This design was run with a modified .lib file in place of the original IHP SG13G2 PDK's. Gate delays, capacitances and power were changed (see the excerpt below), so these are not the results of the original IHP SG13G2. The PDK's .lef, .gds and wire RC files are unchanged.

--- config.mk ---
export PLATFORM = ihp-sg13g2
export DESIGN_NAME = swap_decode_regbank
export DESIGN_NICKNAME = d
export VERILOG_FILES = /design/src/rtl/swap_decode_regbank.sv
export SDC_FILE = /design/constraint.sdc
export NUM_CORES = 1
export LEC_CHECK = 0
export ABC_AREA = 1
export BUFFER_PORTS_ARGS = -buffer_cell sg13g2_buf_4
export CAP_MARGIN = 40
export CORE_UTILIZATION = 40
export DETAILED_ROUTE_END_ITERATION = 10
export LIB_FILES = /design/modified/sg13g2_stdcell_typ_1p20V_25C.lib
export PLACE_DENSITY_LB_ADDON = 0.1
export SYNTH_ARGS = -nofsm -noshare
export SYNTH_HDL_FRONTEND = slang
export SYNTH_SLANG_ARGS = --single-unit
--- constraint.sdc ---
create_clock -name ph1 -period 0.8 [get_ports ph1]
set_input_delay 0.12 -clock ph1 [delete_from_list [all_inputs] [get_ports ph1]]
set_output_delay 0.12 -clock ph1 [all_outputs]
set_load 0.03 [all_outputs]
--- src/rtl/swap_decode_regbank.sv ---
`default_nettype none
// ============================================================================
// Module   : swap_decode_regbank
// Brief    : 2-way swap crossbar, 2-to-4 decoders and a 4-entry data/valid
//            register bank built from enabled, async-reset registers.
// Revision : 1.0 - initial release
// ============================================================================

module swap_decode_regbank_flopenr #(
  parameter int WIDTH = 32
) (
  input  logic             clk,
  input  logic             rst_n,
  input  logic             i_en,
  input  logic [WIDTH-1:0] i_d,
  output logic [WIDTH-1:0] o_q
);
  logic [WIDTH-1:0] r_q;

  always_ff @(posedge clk or negedge rst_n) begin
    if (!rst_n)    r_q <= '0;
    else if (i_en) r_q <= i_d;
  end

  assign o_q = r_q;
endmodule

module swap_decode_regbank_dec2 (
  input  logic [1:0] i_sel,
  output logic [3:0] o_onehot
);
  assign o_onehot = 4'b0001 << i_sel;
endmodule

module swap_decode_regbank_cmux2 #(
  parameter int WIDTH = 32
) (
  input  logic             i_swap,
  input  logic [WIDTH-1:0] i_a,
  input  logic [WIDTH-1:0] i_b,
  output logic [WIDTH-1:0] o_y0,
  output logic [WIDTH-1:0] o_y1
);
  assign o_y0 = i_swap ? i_b : i_a;
  assign o_y1 = i_swap ? i_a : i_b;
endmodule

module swap_decode_regbank #(
  parameter int WIDTH = 32
) (
  input  logic             ph1,
  input  logic             reset,
  input  logic             swc,
  input  logic [WIDTH-1:0] a,
  input  logic [WIDTH-1:0] b,
  output logic [WIDTH-1:0] y0,
  output logic [WIDTH-1:0] y1,
  input  logic             wr,
  input  logic [1:0]       wptr,
  input  logic [WIDTH-1:0] wdata,
  input  logic             rd,
  input  logic [1:0]       rptr,
  output logic [3:0]       wsel,
  output logic [3:0]       rsel,
  output logic [WIDTH-1:0] rdata,
  output logic             rvalid,
  output logic [3:0]       valid
);
  logic [WIDTH-1:0] w_data [4];
  logic [3:0]       w_valid;
  logic [3:0]       w_wsel;
  logic [3:0]       w_rsel;

  swap_decode_regbank_cmux2 #(.WIDTH(WIDTH)) u_cmux2 (
    .i_swap (swc),
    .i_a    (a),
    .i_b    (b),
    .o_y0   (y0),
    .o_y1   (y1)
  );

  swap_decode_regbank_dec2 u_wdec (.i_sel(wptr), .o_onehot(w_wsel));
  swap_decode_regbank_dec2 u_rdec (.i_sel(rptr), .o_onehot(w_rsel));

  // Valid D is the write term alone, so a same-entry write/release keeps valid set.
  for (genvar i = 0; i < 4; i++) begin : g_entry
    logic w_wen;
    logic w_ven;
    assign w_wen = wr & w_wsel[i];
    assign w_ven = w_wen | (rd & w_rsel[i]);

    swap_decode_regbank_flopenr #(.WIDTH(WIDTH)) u_data (
      .clk   (ph1),
      .rst_n (reset),
      .i_en  (w_wen),
      .i_d   (wdata),
      .o_q   (w_data[i])
    );

    swap_decode_regbank_flopenr #(.WIDTH(1)) u_valid (
      .clk   (ph1),
      .rst_n (reset),
      .i_en  (w_ven),
      .i_d   (w_wen),
      .o_q   (w_valid[i])
    );
  end

  assign wsel   = w_wsel;
  assign rsel   = w_rsel;
  assign valid  = w_valid;
  assign rdata  = w_data[rptr];
  assign rvalid = w_valid[rptr];
endmodule

`default_nettype wire

--- ihp-sg13g2_excerpts/config.mk ---
# Some lines of ihp-sg13g2/config.mk
# A value set with ?= is a default, which the design's own settings replace.
export DONT_USE_CELLS += \
sg13g2_lgcp_1 \
sg13g2_sighold \
sg13g2_slgcp_1 \
sg13g2_dfrbp_2
export CORE_MARGIN ?= 17.5
export PLACE_DENSITY ?= 0.65
export MIN_ROUTING_LAYER    ?= Metal2
export MAX_ROUTING_LAYER    ?= Metal5
--- ihp-sg13g2_excerpts/tech.lef ---
# Some lines of ihp-sg13g2/lef/sg13g2_tech.lef
LAYER Metal1
  TYPE ROUTING ;
  DIRECTION HORIZONTAL ;
  PITCH 0.42 ;
  WIDTH 0.16 ;
END Metal1
LAYER Metal2
  TYPE ROUTING ;
  DIRECTION VERTICAL ;
  PITCH 0.48 ;
  WIDTH 0.20 ;
END Metal2
LAYER Metal3
  TYPE ROUTING ;
  DIRECTION HORIZONTAL ;
  PITCH 0.42 ;
  WIDTH 0.20 ;
END Metal3
LAYER Metal4
  TYPE ROUTING ;
  DIRECTION VERTICAL ;
  PITCH 0.48 ;
  WIDTH 0.20 ;
END Metal4
LAYER Metal5
  TYPE ROUTING ;
  DIRECTION HORIZONTAL ;
  PITCH 0.42 ;
  WIDTH 0.20 ;
END Metal5
# Some lines of ihp-sg13g2/lef/sg13g2_stdcell.lef
SITE CoreSite
  CLASS CORE ;
  SIZE 0.48 BY 3.78 ;
END CoreSite
--- ihp-sg13g2_excerpts/setRC.tcl ---
# Some lines of ihp-sg13g2/setRC.tcl
# Resistance in kohm and capacitance in pF, per um of wire. Final timing uses extracted values instead.
set_layer_rc -layer Metal2 -resistance 2.53519E-03 -capacitance 1.69121E-04
set_layer_rc -layer Metal3 -resistance 1.54329E-03 -capacitance 1.82832E-04
set_layer_rc -layer Metal4 -resistance 6.31424E-04 -capacitance 1.66454E-04
set_layer_rc -layer Metal5 -resistance 6.84051E-04 -capacitance 8.57431E-05
set_wire_rc -signal -resistance 2.07259E-03 -capacitance 1.73072E-04
set_wire_rc -clock -resistance 2.48603E-03 -capacitance 1.44812E-04
--- ihp-sg13g2_excerpts/modified/cells.lib ---
/* Modified .lib (not the original IHP SG13G2 values) */
/* Excerpt of the modified library that the flow read. It holds, for a selection of cell families,
   the type with the most total area after synthesis (run 1). It also covers part of the worst setup
   path after layout (run 1). Some of that path's arcs have their delay table, with only the index
   points near the path's slews and loads. Further tables are examples, with their first few index
   points only. Other cells, attributes and tables are omitted. */
/* /design/modified/sg13g2_stdcell_typ_1p20V_25C.lib (modified) */
library (sg13g2_stdcell_typ_1p20V_25C) {
  delay_model : table_lookup;
  capacitive_load_unit (1,pf);
  leakage_power_unit : "1pW";
  time_unit : "1ns";
  voltage_unit : "1V";
  nom_voltage : 1.2;
  power_lut_template (POWER_7x7ds1) {
    variable_1 : input_transition_time;
    variable_2 : total_output_net_capacitance;
  }
  lu_table_template (TIMING_DELAY_7x7ds1) {
    variable_1 : input_net_transition;
    variable_2 : total_output_net_capacitance;
  }
  power_lut_template (passive_POWER_7x1ds1) {
    variable_1 : input_transition_time;
  }
  cell (sg13g2_a21oi_1) {
    area : 9.072;
    cell_leakage_power : 97.3055;
    pin (Y) {
      direction : "output";
      function : "!((A1*A2)+B1)";
      timing () {
        related_pin : "A1";
        timing_sense : negative_unate;
        timing_type : combinational;
        cell_rise (TIMING_DELAY_7x7ds1) {
          index_1 ("0.0186, 0.0966, 0.174");
          index_2 ("0.001, 0.0234");
          values ( \
            "0.0455029, 0.173342", \
            "0.0704684, 0.204827", \
            "0.0841345, 0.231298" \
          );
        }
      }
    }
    pin (A1) {
      direction : "input";
      capacitance : 0.00328517;
    }
    pin (A2) {
      direction : "input";
      capacitance : 0.00332394;
    }
    pin (B1) {
      direction : "input";
      capacitance : 0.00313734;
    }
  }
  cell (sg13g2_buf_8) {
    area : 23.5872;
    cell_leakage_power : 1052.89;
    pin (X) {
      direction : "output";
      function : "A";
      timing () {
        related_pin : "A";
        timing_sense : positive_unate;
        timing_type : combinational;
        cell_fall (TIMING_DELAY_7x7ds1) {
          index_1 ("0.0186, 0.0966");
          index_2 ("0.001, 0.1872");
          values ( \
            "0.0611496, 0.124726", \
            "0.0971921, 0.161942" \
          );
        }
      }
      internal_power () {
        related_pin : "A";
        rise_power (POWER_7x7ds1) {
          index_1 ("0.0186, 0.0966");
          index_2 ("0.001, 0.1872, 0.312");
          values ( \
            "0.0413347, 0.0460621, 0.0463012", \
            "0.0405205, 0.0437917, 0.0449228" \
          );
        }
      }
    }
    pin (A) {
      direction : "input";
      capacitance : 0.00753789;
    }
  }
  cell (sg13g2_dfrbpq_1) {
    area : 48.9888;
    cell_leakage_power : 428.833;
    pin (Q) {
      direction : "output";
      function : "IQ";
      timing () {
        related_pin : "CLK";
        timing_sense : non_unate;
        timing_type : rising_edge;
        cell_fall (TIMING_DELAY_7x7ds1) {
          index_1 ("0.0186, 0.0966");
          index_2 ("0.001, 0.0234, 0.039");
          values ( \
            "0.158914, 0.215392, 0.251043", \
            "0.197651, 0.254259, 0.290051" \
          );
        }
      }
    }
    pin (CLK) {
      direction : "input";
      capacitance : 0.00227114;
      internal_power () {
        rise_power (passive_POWER_7x1ds1) {
          index_1 ("0.0186, 0.0966");
          values ( \
            "0.00718042, 0.00692933" \
          );
        }
      }
    }
    pin (D) {
      direction : "input";
      capacitance : 0.00116409;
    }
    pin (RESET_B) {
      direction : "input";
      capacitance : 0.00417106;
    }
    ff (IQ,IQN) {
      clear : "RESET_B'";
      clocked_on : "CLK";
      next_state : "D";
    }
  }
  cell (sg13g2_inv_1) {
    area : 5.4432;
    cell_leakage_power : 69.9336;
    pin (Y) {
      direction : "output";
      function : "!(A)";
      timing () {
        related_pin : "A";
        timing_sense : negative_unate;
        timing_type : combinational;
        cell_rise (TIMING_DELAY_7x7ds1) {
          index_1 ("0.0186, 0.0966, 0.174");
          index_2 ("0.001, 0.0234");
          values ( \
            "0.0187139, 0.0772562", \
            "0.0362484, 0.115915", \
            "0.045008, 0.146537" \
          );
        }
      }
    }
    pin (A) {
      direction : "input";
      capacitance : 0.0026954;
    }
  }
  cell (sg13g2_nand2_1) {
    area : 7.2576;
    cell_leakage_power : 142.18;
    pin (Y) {
      direction : "output";
      function : "!(A*B)";
    }
    pin (A) {
      direction : "input";
      capacitance : 0.00230874;
    }
    pin (B) {
      direction : "input";
      capacitance : 0.0023825;
    }
  }
  cell (sg13g2_nand2_2) {
    area : 10.8864;
    pin (Y) {
      direction : "output";
      function : "!(A*B)";
      timing () {
        related_pin : "A";
        timing_sense : negative_unate;
        timing_type : combinational;
        cell_fall (TIMING_DELAY_7x7ds1) {
          index_1 ("0.0186, 0.0966, 0.174");
          index_2 ("0.001, 0.0468");
          values ( \
            "0.0260935, 0.120778", \
            "0.0457443, 0.159692", \
            "0.0568318, 0.193492" \
          );
        }
      }
    }
    pin (A) {
      direction : "input";
      capacitance : 0.0044733;
    }
    pin (B) {
      direction : "input";
      capacitance : 0.0045705;
    }
  }
  cell (sg13g2_nor2_2) {
    area : 10.8864;
    cell_leakage_power : 253.767;
    pin (Y) {
      direction : "output";
      function : "!(A+B)";
      timing () {
        related_pin : "A";
        timing_sense : negative_unate;
        timing_type : combinational;
        cell_rise (TIMING_DELAY_7x7ds1) {
          index_1 ("0.0186, 0.0966");
          index_2 ("0.0234, 0.039, 0.0648");
          values ( \
            "0.0796523, 0.11367, 0.169681", \
            "0.102674, 0.137288, 0.193616" \
          );
        }
      }
      internal_power () {
        related_pin : "B";
        rise_power (POWER_7x7ds1) {
          index_1 ("0.0186, 0.0966, 0.174");
          index_2 ("0.001, 0.0234, 0.039");
          values ( \
            "0.00284393, 0.00338484, 0.00345119", \
            "0.00281161, 0.00300423, 0.00307965", \
            "0.00303041, 0.00295948, 0.00303244" \
          );
        }
      }
    }
    pin (A) {
      direction : "input";
      capacitance : 0.00481676;
    }
    pin (B) {
      direction : "input";
      capacitance : 0.00465159;
    }
  }
  cell (sg13g2_o21ai_1) {
    area : 9.072;
    cell_leakage_power : 131.706;
    pin (Y) {
      direction : "output";
      function : "!((A1+A2)*B1)";
      timing () {
        related_pin : "A1";
        timing_sense : negative_unate;
        timing_type : combinational;
        cell_rise (TIMING_DELAY_7x7ds1) {
          index_1 ("0.0186, 0.0966");
          index_2 ("0.001, 0.0234");
          values ( \
            "0.0494627, 0.165484", \
            "0.0705577, 0.189464" \
          );
        }
      }
    }
    pin (A1) {
      direction : "input";
      capacitance : 0.00286582;
    }
    pin (A2) {
      direction : "input";
      capacitance : 0.00283951;
    }
    pin (B1) {
      direction : "input";
      capacitance : 0.00272819;
    }
  }
}
(results with the modified .lib)
# Use of the excerpt's cells after synthesis (run 1)

Instances and area:

| cell type                     | number | area (um2) |
|---|---|---|
| dfrbpq_1                      | 132    | 6466.5 |
| nor2_2                        | 223    | 2427.7 |
| buf_8                         | 28     | 660.4 |
| inv_1                         | 108    | 587.9 |
| nand2_1                       | 67     | 486.3 |
| o21ai_1                       | 36     | 326.6 |
| a21oi_1                       | 32     | 290.3 |
| nand2_2                       | 4      | 43.5 |
| types not in the excerpt (12) | 452    | 4124.1 |
| all cells                     | 1082   | 15413.3 |

# Cell delays on the worst setup path of the routed design (run 1)

With extracted wires. A load is pins plus wire; the timer also models wire resistance, so a delay can differ from the table's value at that load.

Kind: register to output
Launch clock arrival: 0.3318 ns

Arc by arc:

| cell type | pins     | edges        | wire delay to the input (ns) | input slew (ns) | fanout | load capacitance (pF) | cell delay (ns) |
|---|---|---|---|---|---|---|---|
| dfrbpq_1  | CLK to Q | rise to fall | 0.0000                       | 0.0219          | 2      | 0.0061                | 0.1734 |
| nor2b_1   | B_N to Y | fall to fall | 0.0000                       | 0.0290          | 1      | 0.0069                | 0.0582 |
| nor2_2    | A to Y   | fall to rise | 0.0001                       | 0.0258          | 1      | 0.0256                | 0.0863 |
| nand2_2   | A to Y   | rise to fall | 0.0008                       | 0.0896          | 1      | 0.0084                | 0.0621 |
| buf_8     | A to X   | fall to fall | 0.0001                       | 0.0452          | 1      | 0.0334                | 0.0844 |

Arrival: 0.7978 ns
Required time: 0.6800 ns
Setup slack: -0.1178 ns

(results with the modified .lib)
==> results of run 1 <==
-- layout by cell type, fill, tap and decap left out --
cell                  count
sg13g2_inv_2             33
sg13g2_a21oi_1           30
sg13g2_dlygate4sd3_1     32
sg13g2_nor2b_1           54
sg13g2_inv_8              4
sg13g2_nor2b_2           10
sg13g2_buf_16            19
sg13g2_buf_4            196
sg13g2_inv_4              2
sg13g2_inv_1             75
sg13g2_dfrbpq_1         110
sg13g2_nor3_1             6
sg13g2_nor2_2           284
sg13g2_nor2_1           208
sg13g2_nand3_1            2
sg13g2_dfrbpq_2          22
sg13g2_buf_1            138
sg13g2_buf_2             41
sg13g2_nor3_2            62
sg13g2_nand2_2           39
sg13g2_a21oi_2            2
sg13g2_buf_8            114
sg13g2_o21ai_1           36
sg13g2_nand2_1           32
-- layer usage --
metal   vias to the layer above  GRT usage  part of all wire
Metal5                        -          0                 0
Metal4                        0          0             0.012
Metal1                     4309          -                 -
Metal3                       79     0.1489              0.42
Metal2                     3522     0.2451              0.57
-- path summary, 6_finish.rpt --
| kind | from | end | slack (ns) | depth (start not counted) |
|---|---|---|---|---|
| setup / recovery | g_entry[3].u_data.o_q[14]$_DFFE_PN0P_ | rdata[14] | -0.12 | 4 |
| hold / removal | reset | g_entry[0].u_data.o_q[25]$_DFFE_PN0P_ | 0.03 | 1 |
| setup reg to reg | g_entry[2].u_data.o_q[19]$_DFFE_PN0P_ | g_entry[2].u_data.o_q[19]$_DFFE_PN0P_ | 0.30 | 4 |
| hold reg to reg | g_entry[1].u_data.o_q[22]$_DFFE_PN0P_ | g_entry[1].u_data.o_q[22]$_DFFE_PN0P_ | 0.27 | 2 |
| max in group asynchronous | reset | g_entry[0].u_data.o_q[4]$_DFFE_PN0P_ | 0.31 | 4 |
| min in group ph1 | rd | g_entry[1].u_valid.o_q$_DFFE_PN0P_ | 0.04 | 4 |
-- final cells by class --
cell class,instances,area share
Timing Repair Buffer,487,0.2919
Sequential cell,132,0.2813
Multi-Input combinational cell,765,0.3281
Clock buffer,53,0.06660
Inverter,114,0.03209
-- power breakdown --
part | switching (uW) | total (uW) | internal, uW
Clock | 2240 | 8950 | 6720
Sequential | 316 | 6870 | 6550
Combinational | 2330 | 5000 | 2670
-- repair_timing --
action / 4_1_cts / 5_1_grt
hold endpoints to repair: 128 / 0
hold buffers: 32 / 0
gates resized for setup: 186 / 107
pin swaps: 58 / 47
setup buffers: 56 / 28
endpoints found under the setup margin: 48 / 48
gates cloned: 0 / 0
-- sequential cells by signal, summed over array words and instances, names as in the netlist --
| signal | cells |
|---|---|
| g_entry.u_data.o_q | 128 |
| g_entry.u_valid.o_q | 4 |
-- cells in the mapped netlist (all sizes together) --
cell type | number | area [sq um]
a21oi | 32 | 290.3
buf | 71 | 1519
dfrbpq | 132 | 6467
inv | 114 | 678.6
nand2 | 71 | 529.8
nand3 | 2 | 18.14
nor2 | 492 | 4380
nor2b | 64 | 580.6
nor3 | 68 | 624.2
o21ai | 36 | 326.6
-- metrics by stage --
step	power, uW	area (sq um)	cells	setup WS (ns)	setup TNS (ns)
CTS	20610	22540	1526	-0.1261	-3.497
global placement	10610	18970	1382	-0.06536	-1.047
floorplan	8872	15410	1082	0.1074	0
detailed placement	10660	19000	1385	-0.1579	-3.465
finish	20820	23130	1551	-0.1177	-2.631
global route	21640	23130	1551	-0.1653	-4.709
-- cell families after synthesis --
| group | count (synthesis) | share of synthesized area |
|---|---|---|
| simple gates | 697 | 0.3979 |
| compound gates | 68 | 0.04002 |
| flops | 132 | 0.4195 |
| buf+inv | 185 | 0.1426 |
-- worst register-to-register path: cells and delay by family (launching register included) --
| family | cells | stage delay [ns] |
|---|---|---|
| flip-flops | 1 | 0.19 |
| buffers and inverters | 2 | 0.14 |
| AND/OR/NAND/NOR | 2 | 0.06 |
==> impl_metrics.json, run 1 <==
{
  "n_fill_cell": 1987,
  "max-cap-violations": 0,
  "yosys_register_bits": 132,
  "vias_in_the_first_global_route": 8248,
  "clock_skew_ns": 0,
  "synthesized_area_sq_um": 15410,
  "critical_path.cell_chain": "nor2b_1, nor2_2, nand2_2, buf_8",
  "power.density_nw_per_um2": 900.0,
  "critPathRequiredTime_ns": 0.68,
  "clock_pin_slew_on_the_worst_setup_and_hold_paths_ns": 0.02,
  "cts.path.max_buffers": 3,
  "detail-route-antenna-nets": 0,
  "first_pass_iters": 4,
  "worst-slew-pin-transition_ns": 0.1830,
  "dieArea_sq_um": 53500,
  "max_fanout_violation_count": 1,
  "share_of_layout_cells_above_drive_strength_1": 0.5338,
  "final_min_period_over_clock_period": 1.147,
  "clockRootBuffer": "sg13g2_buf_8",
  "grt_pass1_wl_mm": 59.10,
  "detailed_place_hpwl_mm": 30.22,
  "num_vias": 7910,
  "seq_area_sq_um": 6506,
  "insertion_delay_ns": 0.33,
  "grt_setup_unrepaired": "yes",
  "vdd.ir_drop.worst_uv": 22550,
  "finalHoldViolations": 0,
  "min_period_ns": 0.9177,
  "worst-path-buf-inv": 1,
  "port_buffers": 213,
  "area_growth_pct": 50.05,
  "cts_buf_count": 49,
  "status": "finished, violations left",
  "synth_nets": 1187,
  "nNetsFinal": 1654,
  "report.final.setup_viol": 33,
  "initial_utilization": 0.4083,
  "initialDrtViolationCount": 305,
  "cts-htree-levels": 5,
  "timing.slew.headroom": 0.9270,
  "synth_seq_area_share": 0.4195,
  "pin_count": 214,
  "number_of_antenna_violations_at_the_first_check_in_global_routing": 0,
  "vias_per_cell": 5.100,
  "multiInputGateArea_sq_um": 7588,
  "biggest_fanout_along_the_worst_timing_path": 2,
  "num_tap_cells": 0,
  "synthesis.area_per_instance_sq_um": 14.25,
  "cts_sinks": 132,
  "diodes": 0,
  "globalRoute.totalOverflow": 0,
  "wl_metal3_mm": 16.62,
  "setup.worst_path.end_class": "primary output",
  "wirelength_routed_mm": 39.64,
  "post-route-drc-count": 0,
  "die_height_um": 231.3,
  "core_region_area_sq_um": 37750,
  "rows": 51,
  "chipWidth_um": 231.3,
  "grt_max_degree": 17,
  "maxSlewViolCount": 0,
  "class_of_the_most_critical_hold_timing_path": "in -> async",
  "globalRouteTotalUtil": 0.09596,
  "maxClockFrequency_mhz": 1090,
  "crit_type": "reg -> out",
  "finalHoldWorstSlack_ns": 0.02702,
  "violations": "max-fanout violations, negative setup slack",
  "slowest_delay_ns": 0.17,
  "setup_slack_ns": -0.1177,
  "place_congestion": 0.5567,
  "start_kind": "flip-flop",
  "cts_tree": "done",
  "critPathTopFamily": "simple AND/OR/NAND/NOR gates",
  "synth-warning-count": 1,
  "power.static_leakage_uw": 1.392,
  "routed_wire_length_per_instance_um": 25.56,
  "worst-endpoint-arrival_ns": 0.80,
  "netlist_instances": 1082,
  "routedLengthmetal2_mm": 22.56,
  "synth.distinct_cells": 20,
  "route.metal4.wl_um": 464,
  "critical_path.slowest_cell": "sg13g2_dfrbpq_1",
  "utilization": 0.6126
}
No activity file was read; power rests on OpenSTA's default activity.
==> run 2: changes to the inputs <==
- BUFFER_PORTS_ARGS: -buffer_cell sg13g2_buf_4 -> -buffer_cell sg13g2_buf_2
- CTS_BUF_LIST: unset -> sg13g2_buf_8
(results with the modified .lib)
==> impl_metrics.json, run 2 (synthesis results as in run 1) <==
{
  "power.density_nw_per_um2": 860.5,
  "grt_setup_unrepaired": "yes",
  "detailed_place_hpwl_mm": 28.93,
  "min_period_ns": 0.8467,
  "multiInputGateArea_sq_um": 7566,
  "worst-slew-pin-transition_ns": 0.1578,
  "critical_path.slowest_cell": "sg13g2_dfrbpq_1",
  "power_frac_seq": 0.374,
  "clockRootBuffer": "sg13g2_buf_8",
  "nNetsFinal": 1614,
  "worst-endpoint-arrival_ns": 0.73,
  "grt_max_degree": 17,
  "clock_skew_ns": 0,
  "final_min_period_over_clock_period": 1.058,
  "number_of_antenna_violations_at_the_first_check_in_global_routing": 0,
  "cts.path.max_buffers": 3,
  "max-cap-violations": 0,
  "hold_path_cells": 3,
  "vias_in_the_first_global_route": 7981,
  "critPathTopFamily": "flip-flops",
  "finish.cell_count_without_fillers": 1511,
  "rows": 51,
  "setup_slack_ns": -0.04673,
  "largest_reg_flops": 128,
  "cts_tree": "done",
  "die_height_um": 231.3,
  "maxSlewViolCount": 0,
  "pwr-share-clk": 0.381,
  "finalHoldWorstSlack_ns": 0.02041,
  "dieArea_sq_um": 53500,
  "core_region_area_sq_um": 37750,
  "critPathRequiredTime_ns": 0.68,
  "detail-route-antenna-nets": 0,
  "num_tap_cells": 0,
  "biggest_fanout_along_the_worst_timing_path": 2,
  "share_of_layout_cells_above_drive_strength_1": 0.5725,
  "vdd.ir_drop.worst_uv": 18290,
  "timing.slew.headroom": 0.9370,
  "place.detailed.instances": 1366,
  "violations": "max-fanout violations, negative setup slack",
  "clock_pin_slew_on_the_worst_setup_and_hold_paths_ns": 0.02,
  "setup.worst_path.end_class": "primary output",
  "most-common-layout-cells": "sg13g2_nor2_2, sg13g2_nor2_1, sg13g2_buf_2",
  "post-route-drc-count": 0,
  "combPwrFrac": 0.246,
  "crit_type": "reg -> out",
  "finalHoldViolations": 0,
  "sw_frac_of_total": 0.2484,
  "pin_count": 214,
  "worst_r2r_path_depth": 9,
  "initialDrtViolationCount": 294,
  "cellInternalPower_uw": 13890,
  "globalRoute.totalOverflow": 0,
  "status": "finished, violations left",
  "totalNegativeSetupSlack_ns": -0.6699,
  "num_vias": 7693,
  "class_of_the_most_critical_hold_timing_path": "in -> reg",
  "diodes": 0,
  "n_fill_cell": 2164,
  "chipWidth_um": 231.3,
  "slowest_delay_ns": 0.18,
  "max_fanout_violation_count": 1,
  "power.static_leakage_uw": 1.425,
  "worstSetupPathDepth": 5,
  "start_kind": "flip-flop",
  "cts_buf_count": 49,
  "first_pass_iters": 4,
  "globalRouteTotalUtil": 0.09089,
  "critical_path.cell_chain": "inv_1, nor3_2, nor2_2, nand2_2, buf_8",
  "area_growth_pct": 39.35,
  "final_common_cell": "sg13g2_nor2_2",
  "vias_per_cell": 5.091,
  "cts_sinks": 132,
  "seq_area_sq_um": 6545,
  "pnr_total_power_uw": 18480,
  "initial_utilization": 0.4083,
  "maxClockFrequency_mhz": 1181,
  "port_buffers": 213,
  "wirelength_routed_mm": 38.07,
  "insertion_delay_ns": 0.28,
  "routed_wire_length_per_instance_um": 25.20,
  "worst-path-buf-inv": 2,
  "report.final.setup_viol": 33,
  "place_congestion": 0.5596,
  "net-switching-power_uw": 4590,
  "grt_pass1_wl_mm": 56.33,
  "cts-htree-levels": 5
}
-- run 2: cell count changes in the layout (fill, tap and decap cells not counted), moves of 8 or more --
cell                  change
sg13g2_dlygate4sd3_1     -18
sg13g2_dfrbpq_1          -21
sg13g2_dfrbpq_2          +21
sg13g2_buf_8             +17
sg13g2_buf_16            -19
sg13g2_buf_4            -146
sg13g2_buf_1             -39
sg13g2_inv_2              +8
sg13g2_buf_2            +161
-- run 2: what timing repair did --
item / in CTS / in global routing
setup buffers: 35 / 43
endpoints found under the hold margin: 11 / 10
gates resized for setup: 207 / 151
setup endpoints to repair: 59 / 47
pin swaps: 45 / 54
hold buffers: 6 / 8
-- run 2: final timing paths --
| check | startpoint | to | slack, ns |
|---|---|---|---|
| worst max-delay path | g_entry[0].u_data.o_q[23]$_DFFE_PN0P_ | rdata[23] | -0.05 |
| worst min-delay path | wdata[13] | g_entry[3].u_data.o_q[13]$_DFFE_PN0P_ | 0.02 |
| worst max register to register | g_entry[0].u_data.o_q[7]$_DFFE_PN0P_ | g_entry[0].u_data.o_q[7]$_DFFE_PN0P_ | 0.01 |
| worst min register to register | g_entry[1].u_data.o_q[2]$_DFFE_PN0P_ | g_entry[1].u_data.o_q[2]$_DFFE_PN0P_ | 0.27 |
| max in group asynchronous | reset | g_entry[3].u_data.o_q[7]$_DFFE_PN0P_ | 0.40 |
| min in group asynchronous | reset | g_entry[1].u_data.o_q[0]$_DFFE_PN0P_ | 0.11 |
-- run 2: power groups by stage --
stage | combinational (uW) | clock (uW) | sequential (uW)
floorplan | 2090 | 0 | 6780
global placement | 3300 | 0 | 6880
detailed placement | 3350 | 0 | 6880
CTS | 4180 | 7090 | 6860
global route | 4930 | 7450 | 6970
finish | 4540 | 7040 | 6910
-- run 2: metrics by stage --
step / setup WS, ns / utilization / instance area (sq um)
finish: -0.04673 / 0.5689 / 21480
global route: -0.1156 / 0.5689 / 21480
detailed placement: -0.09459 / 0.4717 / 17810
CTS: -0.07480 / 0.5416 / 20450
floorplan: 0.1074 / - / 15410
global placement: -0.09714 / 0.4717 / 17810
-- run 2: cell type report --
class | instances | area share
clock buffers | 49 | 0.05381
clock inverters | 4 | 0.001014
inverters | 114 | 0.03497
multi-input cells | 765 | 0.3523
flip-flops and latches | 132 | 0.3047
repair buffers | 447 | 0.2533
-- run 2: worst register-to-register path: stages, from the launching register on --
cell and delay [ns]:
sg13g2_dfrbpq_1 0.18, sg13g2_buf_1 0.07, sg13g2_buf_1 0.07, sg13g2_buf_1 0.06, sg13g2_buf_1 0.06, sg13g2_buf_1 0.06, sg13g2_buf_1 0.06, sg13g2_buf_1 0.07
sg13g2_nor2_2 0.02, sg13g2_nor2_2 0.03
-- run 2: per-layer routing --
metal	share of wire	GRT usage	up-vias	wire, um
Metal5	0	0	-	0
Metal4	0.015	0	0	565
Metal3	0.43	0.1459	74	16210
Metal2	0.56	0.2260	3392	21300
Metal1	-	-	4227	-
==> run 3: changes to the inputs <==
- RECOVER_POWER: unset -> 100
(results with the modified .lib)
==> impl_metrics.json, run 3 (synthesis results as in run 1) <==
{
  "status": "finished, violations left",
  "violations": "max-fanout violations, negative setup slack",
  "wl_metal3_mm": 16.17,
  "cts_sinks": 132,
  "route.metal4.wl_um": 436,
  "area_growth_pct": 34.53,
  "chipWidth_um": 231.3,
  "wirelength_routed_mm": 38.00,
  "worst-slew-pin-transition_ns": 0.2272,
  "max-cap-violations": 0,
  "setup.worst_path.end_class": "primary output",
  "clockRootBuffer": "sg13g2_buf_8",
  "place_congestion": 0.5596,
  "grt_setup_unrepaired": "yes",
  "power.static_leakage_uw": 1.432,
  "pnr_total_power_uw": 18290,
  "initial_utilization": 0.4083,
  "finish.cell_count_without_fillers": 1511,
  "hold_path_cells": 3,
  "critPathRequiredTime_ns": 0.68,
  "share_of_layout_cells_above_drive_strength_1": 0.4672,
  "worst_r2r_path_depth": 9,
  "cts.path.max_buffers": 3,
  "vias_per_cell": 5.083,
  "detail-route-antenna-nets": 0,
  "number_of_antenna_violations_at_the_first_check_in_global_routing": 0,
  "vdd.ir_drop.worst_uv": 17480,
  "routedLengthmetal2_mm": 21.39,
  "hold_path_startpoint": "wdata[13]",
  "num_tap_cells": 0,
  "power.density_nw_per_um2": 882.1,
  "die_height_um": 231.3,
  "first_pass_iters": 7,
  "worst-endpoint-arrival_ns": 0.73,
  "class_of_the_most_critical_hold_timing_path": "in -> reg",
  "maxClockFrequency_mhz": 1180,
  "critical_path.reg2reg.endpoint": "g_entry[0].u_data.o_q[7]$_DFFE_PN0P_",
  "biggest_fanout_along_the_worst_timing_path": 2,
  "routed_wire_length_per_instance_um": 25.15,
  "globalRoute.totalOverflow": 0,
  "pin_count": 214,
  "grt_pass1_wl_mm": 56.33,
  "r2r_start": "g_entry[0].u_data.o_q[7]$_DFFE_PN0P_",
  "dieArea_sq_um": 53500,
  "globalRouteTotalUtil": 0.09089,
  "rows": 51,
  "cts-htree-levels": 5,
  "most-common-layout-cells": "sg13g2_nor2_1, sg13g2_nor2_2, sg13g2_buf_1",
  "core_region_area_sq_um": 37750,
  "finalHoldWorstSlack_ns": 0.01110,
  "timing.slew.headroom": 0.9094,
  "crit_type": "reg -> out",
  "min_period_ns": 0.8474,
  "report.final.setup_viol": 33,
  "r2r_setup_slack_ns": 0.02,
  "diodes": 0,
  "final_min_period_over_clock_period": 1.059,
  "place.detailed.instances": 1366,
  "port_buffers": 213,
  "nNetsFinal": 1614,
  "insertion_delay_ns": 0.28,
  "vias_in_the_first_global_route": 7981,
  "largest_reg_flops": 128,
  "cts_buf_count": 49,
  "detailed_place_hpwl_mm": 28.93,
  "clock_pin_slew_on_the_worst_setup_and_hold_paths_ns": 0.02,
  "grt_max_degree": 17,
  "setup_slack_ns": -0.04739,
  "start_kind": "flip-flop",
  "clock_skew_ns": 0,
  "post-route-drc-count": 0,
  "initialDrtViolationCount": 297,
  "final_common_cell": "sg13g2_nor2_1",
  "num_vias": 7680,
  "cts_tree": "done",
  "finalHoldViolations": 0,
  "min_to": "g_entry[3].u_data.o_q[13]$_DFFE_PN0P_",
  "max_fanout_violation_count": 1,
  "maxSlewViolCount": 0,
  "route.top_layer_used": "Metal4"
}
run 3: final cells by class:
type                       count  area (sq um)
inverter                     114         729.4
clock buffer                  49          1156
clock inverter                 4         21.77
fill                        2270         17020
sequential                   132          6543
multi-input combinational    765          7348
timing repair buffer         447          4937
run 3: how the worst max path moves through the flow:
stage,startpoint,endpoint,depth (start not counted)
floorplan,rptr[0],rdata[10],7
global placement,rptr[0],rdata[9],7
detailed placement,rptr[0],rdata[9],7
CTS,g_entry[1].u_data.o_q[12]$_DFFE_PN0P_,rdata[12],4
global route,g_entry[0].u_data.o_q[23]$_DFFE_PN0P_,rdata[23],5
finish,g_entry[0].u_data.o_q[23]$_DFFE_PN0P_,rdata[23],5
run 3: per-layer routing:
layer,track usage,up-vias
Metal5,0,-
Metal3,0.1459,64
Metal1,-,4228
Metal2,0.2260,3388
Metal4,0,0
run 3: what timing repair did:
item,4_1_cts,5_1_grt
hold buffers,6,8
pin swaps,45,54
setup buffers,35,43
hold endpoints to repair,11,10
cloned,0,0
setup endpoints to repair,59,47
resized for setup,207,151
run 3: critical path, stage by stage, from the launching register on:
cell and delay [ns]:
sg13g2_dfrbpq_1 0.18, sg13g2_inv_1 0.03, sg13g2_nor3_2 0.09, sg13g2_nor2_2 0.03, sg13g2_nand2_2 0.04, sg13g2_buf_8 0.07
run 3: report_power, final:
part           internal [uW]  switching (uW)
Sequential              6580             329
Clock                   5020            2010
Combinational           2140            2210
run 3: stage by stage:
stage	instance area (sq um)	util	worst slack [ns]	setup TNS, ns
global route	20740	0.5492	-0.1156	-3.298
floorplan	15410	-	0.1074	0
CTS	20450	0.5416	-0.07480	-1.573
detailed placement	17810	0.4717	-0.09459	-2.584
global placement	17810	0.4717	-0.09714	-2.186
finish	20740	0.5492	-0.04739	-0.7286
